<file path="config.mk">
export PLATFORM = asap7
export DESIGN_NAME = coherence_ctrl_flat
export DESIGN_NICKNAME = d
export VERILOG_FILES = /design/src/rtl/coherence_ctrl_if.sv /design/src/rtl/coherence_ctrl.sv /design/src/flat_wrapper.sv
export SDC_FILE = /design/constraint.sdc
export NUM_CORES = 1
export LEC_CHECK = 0
export ABC_AREA = 1
export BUFFER_PORTS_ARGS = -buffer_cell BUFx2_ASAP7_75t_R
export CAP_MARGIN = 40
export CORE_ASPECT_RATIO = 0.75
export CORE_UTILIZATION = 41
export CORNER = WC
export DETAILED_ROUTE_END_ITERATION = 10
export PLACE_DENSITY_LB_ADDON = 0.3
export SYNTH_ARGS = -nofsm -noshare
export SYNTH_HDL_FRONTEND = slang
export SYNTH_SLANG_ARGS = --single-unit
</file>
<file path="constraint.sdc">
# times in ps, capacitances in fF
create_clock -name CLK -period 360 [get_ports CLK]
set_input_delay 18 -clock CLK [delete_from_list [all_inputs] [get_ports CLK]]
set_output_delay 18 -clock CLK [all_outputs]
set_load 1 [all_outputs]
</file>
<file path="src/rtl/coherence_ctrl_if.sv">
// Bus bundle between the two dcaches, the RAM port and the coherence controller.
// Index 0/1 on every per-core field selects the core.
interface coherence_ctrl_if;
    logic [1:0]       dREN;
    logic [1:0]       dWEN;
    logic [1:0][31:0] daddr;
    logic [1:0][31:0] dstore;
    logic [1:0]       cctrans;
    logic [1:0]       ccwrite;
    logic [1:0]       dwait;
    logic [1:0][31:0] dload;
    logic [1:0]       ccwait;
    logic [1:0]       ccinv;
    logic [1:0][31:0] ccsnoopaddr;
    logic             ramREN;
    logic             ramWEN;
    logic [31:0]      ramaddr;
    logic [31:0]      ramstore;
    logic [31:0]      ramload;
    logic             ramready;

    // master: the caches plus RAM; slave: the coherence controller
    modport master (
        output dREN, dWEN, daddr, dstore, cctrans, ccwrite, ramload, ramready,
        input  dwait, dload, ccwait, ccinv, ccsnoopaddr, ramREN, ramWEN, ramaddr, ramstore
    );
    modport slave (
        input  dREN, dWEN, daddr, dstore, cctrans, ccwrite, ramload, ramready,
        output dwait, dload, ccwait, ccinv, ccsnoopaddr, ramREN, ramWEN, ramaddr, ramstore
    );
endinterface

</file>
<file path="src/rtl/coherence_ctrl.sv">
// Snooping coherence controller for two dcaches sharing one RAM port.
// Arbitrates writebacks over miss fills, snoops the other cache, and forwards dirty data cache-to-cache.
module coherence_ctrl (
    input  logic             CLK,
    input  logic             nRST,
    coherence_ctrl_if.slave  bus
);
    typedef enum logic [2:0] {IDLE, WB, SNOOP, C2C1, C2C2, RD1, RD2} state_t;

    state_t     state, next_state;
    logic       req, req_n;
    logic       last, last_n;
    logic       inv, inv_n;
    logic       dirty, dirty_n;
    logic       oth;
    logic [1:0] wb_el, rd_el;
    logic       wb_gnt, rd_gnt;

    // Tie goes to the core that was not granted last.
    function automatic logic pick(input logic [1:0] el, input logic lst);
        return (el == 2'b11) ? ~lst : el[1];
    endfunction

    assign oth    = ~req;
    assign wb_el  = bus.dWEN;
    assign rd_el  = bus.dREN & bus.cctrans;
    assign wb_gnt = pick(wb_el, last);
    assign rd_gnt = pick(rd_el, last);

    always_ff @(posedge CLK or negedge nRST) begin
        if (!nRST) begin
            state <= IDLE;
            req   <= 1'b0;
            last  <= 1'b1;
            inv   <= 1'b0;
            dirty <= 1'b0;
        end else begin
            state <= next_state;
            req   <= req_n;
            last  <= last_n;
            inv   <= inv_n;
            dirty <= dirty_n;
        end
    end

    always_comb begin
        next_state      = state;
        req_n           = req;
        last_n          = last;
        inv_n           = inv;
        dirty_n         = dirty;
        bus.dwait       = 2'b11;
        bus.dload       = '0;
        bus.ccwait      = '0;
        bus.ccinv       = '0;
        bus.ccsnoopaddr = '0;
        bus.ramREN      = 1'b0;
        bus.ramWEN      = 1'b0;
        bus.ramaddr     = '0;
        bus.ramstore    = '0;

        case (state)
            IDLE: begin
                if (|wb_el) begin
                    req_n      = wb_gnt;
                    last_n     = wb_gnt;
                    next_state = WB;
                end else if (|rd_el) begin
                    req_n      = rd_gnt;
                    last_n     = rd_gnt;
                    inv_n      = bus.ccwrite[rd_gnt];
                    next_state = SNOOP;
                end
            end

            // Streams words while the writer holds dWEN; the drop cycle issues no RAM write.
            WB: begin
                bus.ramWEN     = bus.dWEN[req];
                bus.ramaddr    = bus.daddr[req];
                bus.ramstore   = bus.dstore[req];
                bus.dwait[req] = ~(bus.ramready & bus.dWEN[req]);
                if (!bus.dWEN[req])
                    next_state = IDLE;
            end

            SNOOP: begin
                bus.ccwait[oth]      = 1'b1;
                bus.ccsnoopaddr[oth] = bus.daddr[req];
                bus.ccinv[oth]       = inv;
                dirty_n              = bus.cctrans[oth];
                next_state           = bus.cctrans[oth] ? C2C1 : RD1;
            end

            // Snooper's writeback goes to RAM and to the requester in the same word.
            C2C1, C2C2: begin
                bus.ccwait[oth]      = 1'b1;
                bus.ccsnoopaddr[oth] = bus.daddr[req];
                bus.ccinv[oth]       = inv;
                bus.ramWEN           = bus.dWEN[oth];
                bus.ramaddr          = bus.daddr[oth];
                bus.ramstore         = bus.dstore[oth];
                bus.dload[req]       = bus.dstore[oth];
                if (bus.ramready) begin
                    bus.dwait  = 2'b00;
                    next_state = (state == C2C1) ? C2C2 : IDLE;
                end
            end

            RD1, RD2: begin
                if (state == RD1) begin
                    bus.ccwait[oth]      = 1'b1;
                    bus.ccsnoopaddr[oth] = bus.daddr[req];
                    bus.ccinv[oth]       = inv;
                end
                bus.ramREN     = 1'b1;
                bus.ramaddr    = bus.daddr[req];
                bus.dload[req] = bus.ramload;
                if (bus.ramready) begin
                    bus.dwait[req] = 1'b0;
                    next_state     = (state == RD1) ? RD2 : IDLE;
                end
            end

            default: next_state = IDLE;
        endcase
    end
endmodule

</file>
<file path="src/flat_wrapper.sv">
// flat-port wrapper written by rule: the top's interface ports become plain ports
module coherence_ctrl_flat 
  (CLK, nRST, bus_dREN, bus_dWEN, bus_daddr, bus_dstore, bus_cctrans, bus_ccwrite, bus_ramload, bus_ramready, bus_dwait, bus_dload, bus_ccwait, bus_ccinv, bus_ccsnoopaddr, bus_ramREN, bus_ramWEN, bus_ramaddr, bus_ramstore);
  coherence_ctrl_if bus_i ();
  input  logic CLK;
  input  logic nRST;
  input wire logic [$bits(bus_i.dREN)-1:0] bus_dREN;
  input wire logic [$bits(bus_i.dWEN)-1:0] bus_dWEN;
  input wire logic [$bits(bus_i.daddr)-1:0] bus_daddr;
  input wire logic [$bits(bus_i.dstore)-1:0] bus_dstore;
  input wire logic [$bits(bus_i.cctrans)-1:0] bus_cctrans;
  input wire logic [$bits(bus_i.ccwrite)-1:0] bus_ccwrite;
  input wire logic [$bits(bus_i.ramload)-1:0] bus_ramload;
  input wire logic [$bits(bus_i.ramready)-1:0] bus_ramready;
  output wire logic [$bits(bus_i.dwait)-1:0] bus_dwait;
  output wire logic [$bits(bus_i.dload)-1:0] bus_dload;
  output wire logic [$bits(bus_i.ccwait)-1:0] bus_ccwait;
  output wire logic [$bits(bus_i.ccinv)-1:0] bus_ccinv;
  output wire logic [$bits(bus_i.ccsnoopaddr)-1:0] bus_ccsnoopaddr;
  output wire logic [$bits(bus_i.ramREN)-1:0] bus_ramREN;
  output wire logic [$bits(bus_i.ramWEN)-1:0] bus_ramWEN;
  output wire logic [$bits(bus_i.ramaddr)-1:0] bus_ramaddr;
  output wire logic [$bits(bus_i.ramstore)-1:0] bus_ramstore;
  assign bus_i.dREN = bus_dREN;
  assign bus_i.dWEN = bus_dWEN;
  assign bus_i.daddr = bus_daddr;
  assign bus_i.dstore = bus_dstore;
  assign bus_i.cctrans = bus_cctrans;
  assign bus_i.ccwrite = bus_ccwrite;
  assign bus_i.ramload = bus_ramload;
  assign bus_i.ramready = bus_ramready;
  assign bus_dwait = bus_i.dwait;
  assign bus_dload = bus_i.dload;
  assign bus_ccwait = bus_i.ccwait;
  assign bus_ccinv = bus_i.ccinv;
  assign bus_ccsnoopaddr = bus_i.ccsnoopaddr;
  assign bus_ramREN = bus_i.ramREN;
  assign bus_ramWEN = bus_i.ramWEN;
  assign bus_ramaddr = bus_i.ramaddr;
  assign bus_ramstore = bus_i.ramstore;
  coherence_ctrl u_core (.CLK(CLK), .nRST(nRST), .bus(bus_i));
endmodule
</file>
==> results.md, run 1 <==
* Outcome: complete, but fails checks
* Failing checks: setup timing
* CP dominant cell by count: BUFx6f
* CTS Sinks at 6
* Relative slew slack at roughly 70%
* Peak supply drop at between 6 and 7 mV
* Htree depth at 1
* CTS tree: done
* CP Max Fanout at 8
* Area of the mapped netlist at 71.37 µm²
* Endpoints failing setup at around 200
* Crit path from: u_core.state[1]
* Sw Ratio at between 40% and 50%
* Drt first-iter violations at 112
* Final std cell area, no fill at roughly 110 µm²
* DR pass1 iterations at 2
* Site Rows at 42
* Number of top-level pins at 371
* Total wire length at between 2000 and 3000 µm
* Setup Skew at about 1.7 ps
* Reg area at ~2.3 µm²
* RSZ-0062 raised after global routing: true
* Reg power frac at approximately 1.9%
* # DRC at 0
* GRT overflow at 0
* Startpoint type of the worst setup path: flop
* Clock-pin slew on the worst setup and hold paths at between 15 and 20 ps
* Yosys warns at 1
* P_int at roughly 0.87 mW
* GP Congestion at 0.5723
* M3 wire length at approximately 1100 µm
* Buf+Inv Stages, Crit Path at 3
* Ys flop type: DFFASRHQNx1
* Tcrit/Tclk final at 129.2%
* Post-place setup slack at -40.65 ps
* Worst-margin pin slew at between 90 and 100 ps
* Reg2reg start: u_core.state[1]
* WL per Instance at roughly 2.1 µm
* Clk pwr share at 1.0%
* Combinational Power Share at between 90% and 100%
* HP Class: primary input to flop
* HPWL Detailed at ~2000 µm
* WS Path Type: flop to output port
* Largest net degree at the start of global routing at 34
* Total power at 1.621 mW
* Synth Instances at around 710
* Sw Pwr at around 0.75 mW
* Asr flop ratio synth at 100.0%
* Worst Hold Launch: bus_cctrans[0]
* Starting Density at between 40 and 50%
* CP Cell Sequence: AOI21x1 > BUFx6f > NAND2x2 > AO21x2 > BUFx6f > NOR2x2 > BUFx2
* Slowest CP cell: DFFASRHQNx1
* CP Data Required Time at 342 ps
* Area after DPL at 100.6 µm²
* #FFs+latches synth at 6
* PnR worst setup slack at -105.3 ps
* Share of cells above drive strength 1 at between 60 and 70%
* Global-route wire length before repair at around 3800 µm
* Leak at 1672 nW
* Setup TNS Final at -18602 ps
* Max stage delay on crit path at around 110 ps
* Crit end category: output port
* Die area at roughly 230 µm²
* Crit path arrival time at ~450 ps
* P per Cell Area at 14960 mW/mm²
* DRT M2 WL at a little under 900 µm
* Vias at approximately 8.4k
* Fillers at around 1.0k
* Vias in the first global route at 7707
* Crit path max-delay family: buffers and inverters
* Nets at 1270
* Slew Limit Fails at 0
* Core area at between 150 and 200 µm²
* Synth cell types at 27
* Die W at 17.23 µm
* ANT nets after route at 0
* Die Y at ~13 µm
* Mean Syn Cell Area at between 0.1 and 0.15 µm²
* CTS Buf Count at 3
* MaxCap Viol Count at 0
* Clk buf depth at 2
* Final min period at 465.3 ps
* Final hold slack at 10.35 ps
* Fin. Hold Viols at 0
* Max Clock Freq at 2.149 GHz
* Root Buffer: BUFx4
* Port-buffer cells at 370
* Via density per instance at just over 7
* Sequential fraction of the synthesis area at ~3.2%
* Area delta synth->final at 51.77%
* M4 WL at about 320 µm
* Worst skew pair latency at approximately 65 ps
* Total Routing Usage GR at approximately an eighth
* Multi-input logic area at between 50 and 60 µm²
* Ant diodes at 0
[layout by cell type (no fill, tap or decap), drive strengths merged]
cell / instances
AO32: 32
NAND2: 19
OAI21: 14
INV: 19
AO22: 32
XOR2: 1
NOR3: 2
BUF: 487
OA21: 1
NOR2: 69
AND3: 66
AOI21: 36
AOI22: 1
NAND3: 2
AO21: 136
DFFASRHQN: 6
OR3: 2
OA211: 2
TIEHI: 6
AND2: 164
[sequential cells by signal (all words and copies together), names as in the netlist]
name and count:
u_core.inv 1, u_core.last 1, u_core.req 1, u_core.state 3
[kinds of logic after synthesis]
kind of cell / share of synthesized area, %
other: 0.06129
XOR/XNOR: 0.2247
AND/OR/NAND/NOR: 45.27
flip-flops: 3.187
AO/OA/AOI/OAI: 37.00
buffers and inverters: 14.26
[through the flow]
stage	instances	utilization, %
CTS	1169	61.29
finish	1181	62.95
global placement	1147	58.46
floorplan	717	-
global route	1181	62.95
detailed placement	1147	58.46
[cells in the mapped netlist, types with 14 or more instances]
cell type	number	area, µm²
AND2x2	164	14.35
AO22x1	14	1.837
AOI21x1	36	4.199
AO21x1	136	11.90
NOR2x2	60	8.748
NAND2x1	16	1.400
BUFx2	93	6.780
OAI21x1	14	1.633
AND3x1	66	5.774
AO32x1	32	3.732
AO22x2	18	2.624
INVx1	15	0.6561
[power groups by stage]
stage | Combinational, mW | Sequential (mW) | Clock, mW
after floorplan | 1.04 | 0.0273 | 0
after global placement | 1.39 | 0.0297 | 0
after detailed placement | 1.39 | 0.0297 | 0
after CTS | 1.50 | 0.0301 | 0.0172
after global routing | 1.64 | 0.0305 | 0.0183
final | 1.57 | 0.0302 | 0.0170
[area by class of cell]
type | instances | area share, %
flip-flops and latches | 6 | 2.100
clock buffers | 3 | 0.2827
repair buffers | 484 | 39.39
well taps | 84 | 2.261
tie cells | 6 | 0.2423
inverters | 19 | 0.9826
multi-input cells | 579 | 54.74
[worst min-delay path: stages]
cell,delay [ps]
BUFx2,23
AOI21x1,21
AOI22x1,20
OAI21x1,14
[final timing paths]
kind | endpoint | slack [ps] | cells after the start
min reg2reg | u_core.last | 110 | 3
min | u_core.state[2] | 10 | 4
min in group asynchronous | u_core.inv | 19 | 4
max in group asynchronous | u_core.last | 306 | 4
max | bus_dload[3] | -105 | 7
max reg2reg | u_core.inv | -53 | 10
[per-layer routing]
layer / up-vias / track usage, % / share of wire, %
M7: - / 0 / 0
M4: 275 / 4.171 / 13
M6: 0 / 0 / 0
M5: 0 / 5.795 / 9.4
M1: 3197 / - / -
M2: 4195 / 27.15 / 34
M3: 737 / 22.76 / 43
[what timing repair did]
item	CTS	global route
setup buffers	10	7
gates cloned	5	7
pin swaps	22	14
hold endpoints to repair	7	0
hold buffers	4	0
gates resized for setup	103	52
endpoints found under the setup margin	204	206
No activity file was read; power rests on OpenSTA's default activity.
==> run 2: changes to the inputs <==
--- a/config.mk
+++ b/config.mk
@@ -5,12 +5,12 @@
 export SDC_FILE = /design/constraint.sdc
 export NUM_CORES = 1
 export LEC_CHECK = 0
-export ABC_AREA = 1
 export BUFFER_PORTS_ARGS = -buffer_cell BUFx2_ASAP7_75t_R
 export CAP_MARGIN = 40
 export CORE_ASPECT_RATIO = 0.75
-export CORE_UTILIZATION = 41
+export CORE_UTILIZATION = 39
 export CORNER = WC
+export CTS_CLUSTER_DIAMETER = 10
 export DETAILED_ROUTE_END_ITERATION = 10
 export PLACE_DENSITY_LB_ADDON = 0.3
 export SYNTH_ARGS = -nofsm -noshare
==> run 2 against run 1 <==
The run still ends with setup timing unresolved. Synthesized cell count down 23%. Die area down 11%. Design area decreased by 9.5%. Synthesized area down 17%. Core utilization increased by 2.9 points. Critical endpoint is now bus_dload[43]. Largest cell class unchanged.
==> results.md, run 2 <==
* CP dominant cell by count: BUFx3
* Global-route wire length before repair at 3602 µm
* P per Cell Area at around 20000 mW/mm²
* Setup Skew at 1.932 ps
* Crit end category: output port
* Crit path arrival time at around 460 ps
* WS Path Type: flop to output port
* Root Buffer: BUFx4
* HPWL Detailed at 1765 µm
* Post-synth top area share at between 10% and 20%
* Tcrit/Tclk final at 132.5%
* Failing checks: setup timing
* Vias in the first global route at between 6k and 7k
* Commonest cells after routing, fill and taps aside: BUFx2, BUFx3, AND2x2
* Yosys warns at 1
* ANT nets after route at 0
* Synth area leaders: AO221x1, AO22x1, AO32x1
* Most common cell after layout, fill and taps aside: BUFx2
* Fin. Hold Viols at 0
* Largest net degree at the start of global routing at a little over 70
* CP Max Fanout at 19
* Largest Register: u_core.state
* CTS tree: done
* Yosys top cell by area: AO221x1
* Sequential fraction of the synthesis area at under 10%
* Crit. path cell count at 7
* Die area at 205.4 µm²
* Reg-to-Reg End: u_core.state[2]
* #FFs+latches synth at 6
* Mean Syn Cell Area at roughly 0.11 µm²
* Via density per instance at about 8.2
* Ys flop type: DFFASRHQNx1
* Worst Hold Launch: bus_dWEN[1]
* R2R depth at 7
* Leak at between 1000 and 1500 nW
* Slowest CP cell: DFFASRHQNx1
* HP Class: primary input to flop
* R2R Setup Slk at -65 ps
* Die W at roughly 16 µm
* Max Clock Freq at about 2.1 GHz
* GP Congestion at slightly above 0.6
* Outcome: complete, but fails checks
* WL per Instance at approximately 2.5 µm
* Total wire length at 2480 µm
* Die Y at between 10 and 15 µm
* Most numerous cell in the Yosys netlist: AND2x2
* Total Routing Usage GR at 13.07%
* Synth cell types at 30
* CTS Buf Count at 3
* Reg2reg start: u_core.state[1]
* Peak supply drop at slightly below 7 mV
* CP Cell Sequence: AND3x2 > AO21x2 > BUFx3 > BUFx6f > AO32x1 > AND2x2 > BUFx3
* Hold endpoint: u_core.inv
* Ant diodes at 0
* Buf+Inv Stages, Crit Path at 3
* Hold path depth at 3
* DR pass1 iterations at 4
* Final min period at between 400 and 500 ps
* Area of the mapped netlist at 59.12 µm²
* M3 wire length at between 1000 and 1500 µm
* Max stage delay on crit path at approximately 110 ps
* Share of cells above drive strength 1 at ~68%
* Startpoint type of the worst setup path: flop
* Port-buffer cells at 370
* Worst skew pair latency at 64 ps
* RSZ-0062 raised after global routing: true
* CP Data Required Time at 342 ps
* Crit path max-delay family: flip-flops
* CTS Sinks at 6
* Nets at 1106
* Clock-pin slew on the worst setup and hold paths at around 17 ps
* Site Rows at 39
* Relative slew slack at between 50% and 60%
* Area after DPL at between 80 and 90 µm²
* Endpoints failing setup at between 200 and 250
* Clk buf depth at 2
* PnR worst setup slack at -117.1 ps
* DRT M2 WL at ~800 µm
* M4 WL at ~370 µm
* Setup TNS Final at -20721 ps
* Htree depth at 1
* Asr flop ratio synth at 100.0%
* Core area at between 100 and 150 µm²
* # DRC at 0
* Worst-margin pin slew at 129.5 ps
* Starting Density at 39.69%
* Final std cell area, no fill at between 90 and 100 µm²
* GRT overflow at 0
* Slew Limit Fails at 0
* Synth Instances at approximately 550
* Area delta synth->final at 65.82%
* Max FFs per register at 3
* Drt first-iter violations at roughly 310
* Top cells by count, synth: AND2x2, AND3x1, AO221x1, BUFx2
* Number of top-level pins at 371
* Vias at 8248
* MaxCap Viol Count at 0
[run 2: worst max path at each step]
stage	start	to	slack [ps]
detailed placement	u_core.state[1]	bus_ramaddr[29]	-51
CTS	u_core.state[0]	bus_dload[43]	-112
finish	u_core.state[1]	bus_dload[43]	-117
floorplan	u_core.state[0]	u_core.state[2]	-22
global route	u_core.state[0]	bus_dload[30]	-126
global placement	u_core.state[1]	bus_ramaddr[29]	-49
[run 2: layout make-up]
class | instances | area, µm²
Inverter | 10 | 0.5249
Sequential cell | 6 | 2.274
Tie cell | 6 | 0.2624
Timing Repair Buffer | 463 | 42.43
Clock buffer | 3 | 0.3062
Tap cell | 78 | 2.274
Fill cell | 801 | 50.94
Multi-Input combinational cell | 445 | 49.97
[run 2: cells by family after synthesis]
family,Yosys count,synth area share [%]
flip-flops,6,3.847
XOR/XNOR,3,0.8138
other,1,0.07398
AO/OA/AOI/OAI,286,59.65
AND/OR/NAND/NOR,154,22.84
buffers and inverters,99,12.77
[run 2: worst reg2reg max path, stage delays in order, from the launching register on]
cell and delay (ps):
DFFASRHQNx1 113, BUFx2 49, BUFx3 41, AND3x1 32, AND2x2 33, AO222x2 74, NAND2x1 22, OA21x2 33
[run 2: per-layer routing]
layer  part of all wire [%]  track usage, %  up-vias
M1                        -               -     3007
M2                       32           29.44     4104
M3                       45           24.37      885
M4                       15           4.567      252
M5                      7.9           5.812        0
M6                        0               0        0
M7                        0               0        -
[run 2: report_power, final]
part	leakage (nW)	switching [mW]	total, mW	internal, mW
sequential	14.2	0.00801	0.0349	0.0269
combinational	1470	0.759	1.87	1.11
clock	4.95	0.00517	0.0168	0.0116
[run 2: metrics by stage]
step                      power [mW]  setup slack, ps  hold slack [ps]  utilization, %  std cells
after floorplan                1.111           -22.35           -24.84               -        554
final                          1.919           -117.1            12.23           65.81       1011
after global routing           1.994           -126.2            13.57           65.81       1011
after CTS                      1.804           -112.1            11.33           63.83       1001
after global placement         1.501           -48.57            18.49           58.17        962
after detailed placement       1.502           -51.02            19.08           58.17        962
[run 2: repair_timing]
item / 4_1_cts / 5_1_grt
setup endpoints to repair: 206 / 206
hold buffers: 4 / 0
pin swaps: 42 / 31
gates resized for setup: 223 / 88
setup buffers: 11 / 11
cloned: 21 / 4
hold endpoints to repair: 7 / 0
==> run 3: changes to the inputs <==
--- a/config.mk
+++ b/config.mk
@@ -16,3 +16,4 @@
 export SYNTH_ARGS = -nofsm -noshare
 export SYNTH_HDL_FRONTEND = slang
 export SYNTH_SLANG_ARGS = --single-unit
+export TNS_END_PERCENT = 10
==> run 3 against run 2 <==
Clock skew decreased by 0.46 ps. Via count decreased by 5.3%. Cell count fell by 3.3%. Core utilization shrank 6.0 points. Hold slack better by 0.36 ps. Largest cell class unchanged. The run still ends with setup timing unresolved. Critical path depth up 1. Wire length is 9.8% lower. Worst setup slack worse by 1.2 ps.
==> results.md, run 3 (same netlist as run 2, synthesis figures left out) <==
* Outcome: complete, but fails checks
* Failing checks: setup timing
* Relative slew slack at 33.55%
* MaxCap Viol Count at 0
* Tcrit/Tclk final at 132.9%
* Global-route wire length before repair at roughly 3300 µm
* Crit path max-delay family: compound AO/OA/AOI/OAI gates
* Max Clock Freq at approximately 2.1 GHz
* GP Congestion at between 0.6 and 0.7
* Total wire length at 2238 µm
* Area delta synth->final at 50.65%
* Sw Ratio at 43.80%
* CP Data Required Time at around 340 ps
* CTS tree: done
* R2R Setup Slk at -66 ps
* Worst-margin pin slew at around 210 ps
* Root Buffer: BUFx4
* Port-buffer cells at 370
* Clock-pin slew on the worst setup and hold paths at 17 ps
* Setup Skew at between 1 and 1.5 ps
* ANT nets after route at 0
* Hold path depth at 3
* Crit path from: u_core.state[1]
* Clk buf depth at 2
* Drt first-iter violations at around 330
* Combinational Power Share at 96.8%
* Crit path arrival time at between 400 and 500 ps
* RSZ-0062 raised after global routing: true
* Vias at just under 8k
* Multi-input logic area at slightly below 50 µm²
* Setup TNS Final at -19939 ps
* CP Cell Sequence: BUFx3 > INVx2 > AND3x1 > AO21x2 > BUFx12f > AO22x1 > OA21x2 > BUFx2
* Final min period at between 400 and 500 ps
* Slew Limit Fails at 0
* Ant diodes at 0
* Most common cell after layout, fill and taps aside: BUFx2
* Crit end category: output port
* HP Class: primary input to flop
* Slowest CP cell: DFFASRHQNx1
* Crit. path cell count at 8
* Total power at ~1.6 mW
* CTS Buf Count at 3
* Share of cells above drive strength 1 at around 65%
* P_int at 0.8806 mW
* P per Cell Area at 17620 mW/mm²
* Starting Density at about two fifths
* Reg-to-Reg End: u_core.state[1]
* Clk pwr share at roughly 1.1%
* Site Rows at 39
* Die W at around 16 µm
* Vias in the first global route at between 6k and 7k
* Total Routing Usage GR at 11.99%
* Commonest cells after routing, fill and taps aside: BUFx2, AND2x2, AND3x1
* Worst Setup EP: bus_ramaddr[28]
* DR pass1 iterations at 4
* Leak at between 1000 and 1500 nW
* PnR worst setup slack at -118.3 ps
* CP Max Fanout at 36
* Core area at roughly 150 µm²
* Sw Pwr at roughly 0.7 mW
* Endpoints failing setup at 206
* Fin. Hold Viols at 0
* Startpoint type of the worst setup path: flop
* GRT overflow at 0
* Reg power frac at 2.1%
* Fillers at about 870
* CTS Sinks at 6
* WS Path Type: flop to output port
* Largest Register: u_core.state
* Via density per instance at between 7 and 8
* Die area at about 200 µm²
* Nets at about 1.1k
* Buf+Inv Stages, Crit Path at 4
* # DRC at 0
* WL per Instance at between 2 and 2.5 µm
* Final Util at 59.79%
* Worst skew pair latency at around 64 ps
* HPWL Detailed at 1792 µm
* Die Y at ~13 µm
* Reg area at about 2.3 µm²
* Largest net degree at the start of global routing at 61
* Number of top-level pins at approximately 370
* Max stage delay on crit path at between 100 and 150 ps
* Peak supply drop at between 5 and 6 mV
* Max FFs per register at 3
* Reg2reg start: u_core.state[1]
* Htree depth at 1
* R2R depth at 8
## run 3: repair_timing
| action | 4_1_cts | 5_1_grt |
|---|---|---|
| hold buffers | 4 | 0 |
| resized for setup | 64 | 2 |
| setup buffers | 1 | 0 |
| endpoints found under the hold margin | 7 | 0 |
| pin swaps | 9 | 14 |
| setup endpoints to repair | 206 | 206 |
## run 3: metal layers
| metal | GRT usage, % | routed length, µm | vias up |
|---|---|---|---|
| M1 | - | - | 2939 |
| M2 | 26.87 | 747 | 3834 |
| M3 | 22.00 | 970 | 800 |
| M4 | 5.236 | 346 | 233 |
| M5 | 4.837 | 172 | 2 |
| M6 | 0 | 0 | 0 |
| M7 | 0 | 0 | - |
## run 3: area by class of cell
class | instances | area share, %
clock buffer | 3 | 0.3438
inverter | 10 | 0.6057
multi-input combinational | 443 | 55.31
sequential | 6 | 2.554
tap | 78 | 2.554
tie | 6 | 0.2946
timing repair buffer | 432 | 38.34
## run 3: worst min-delay path: cells and delay by family
family	cells	cell delay, ps
simple gates	1	35
buf+inv	1	29
compound gates	1	16
## run 3: worst min path at each step
stage                   to  slack (ps)   startpoint
2_1_floorplan  u_core.last         -25         nRST
3_3_place_gp    u_core.req          18         nRST
3_5_place_dp    u_core.req          18         nRST
4_1_cts         u_core.inv          12  bus_dWEN[1]
5_1_grt         u_core.inv          13  bus_dWEN[1]
6_report        u_core.inv          13  bus_dWEN[1]
## run 3: metrics by stage
stage | instances | hold WS [ps] | worst slack (ps) | instance area [µm²]
final | 978 | 12.59 | -118.3 | 89.07
after detailed placement | 970 | 17.82 | -55.40 | 87.04
after CTS | 978 | 12.15 | -118.8 | 89.00
after global placement | 970 | 17.98 | -51.39 | 87.04
after floorplan | 554 | -24.84 | -22.35 | 59.40
after global routing | 978 | 12.85 | -132.9 | 89.07
## run 3: power groups by stage
stage	Combinational (mW)	Clock [mW]	Sequential, mW
finish	1.52	0.0168	0.0335
detailed placement	1.47	0	0.0339
CTS	1.52	0.0171	0.0337
floorplan	1.06	0	0.0320
global route	1.59	0.0180	0.0341
global placement	1.47	0	0.0336
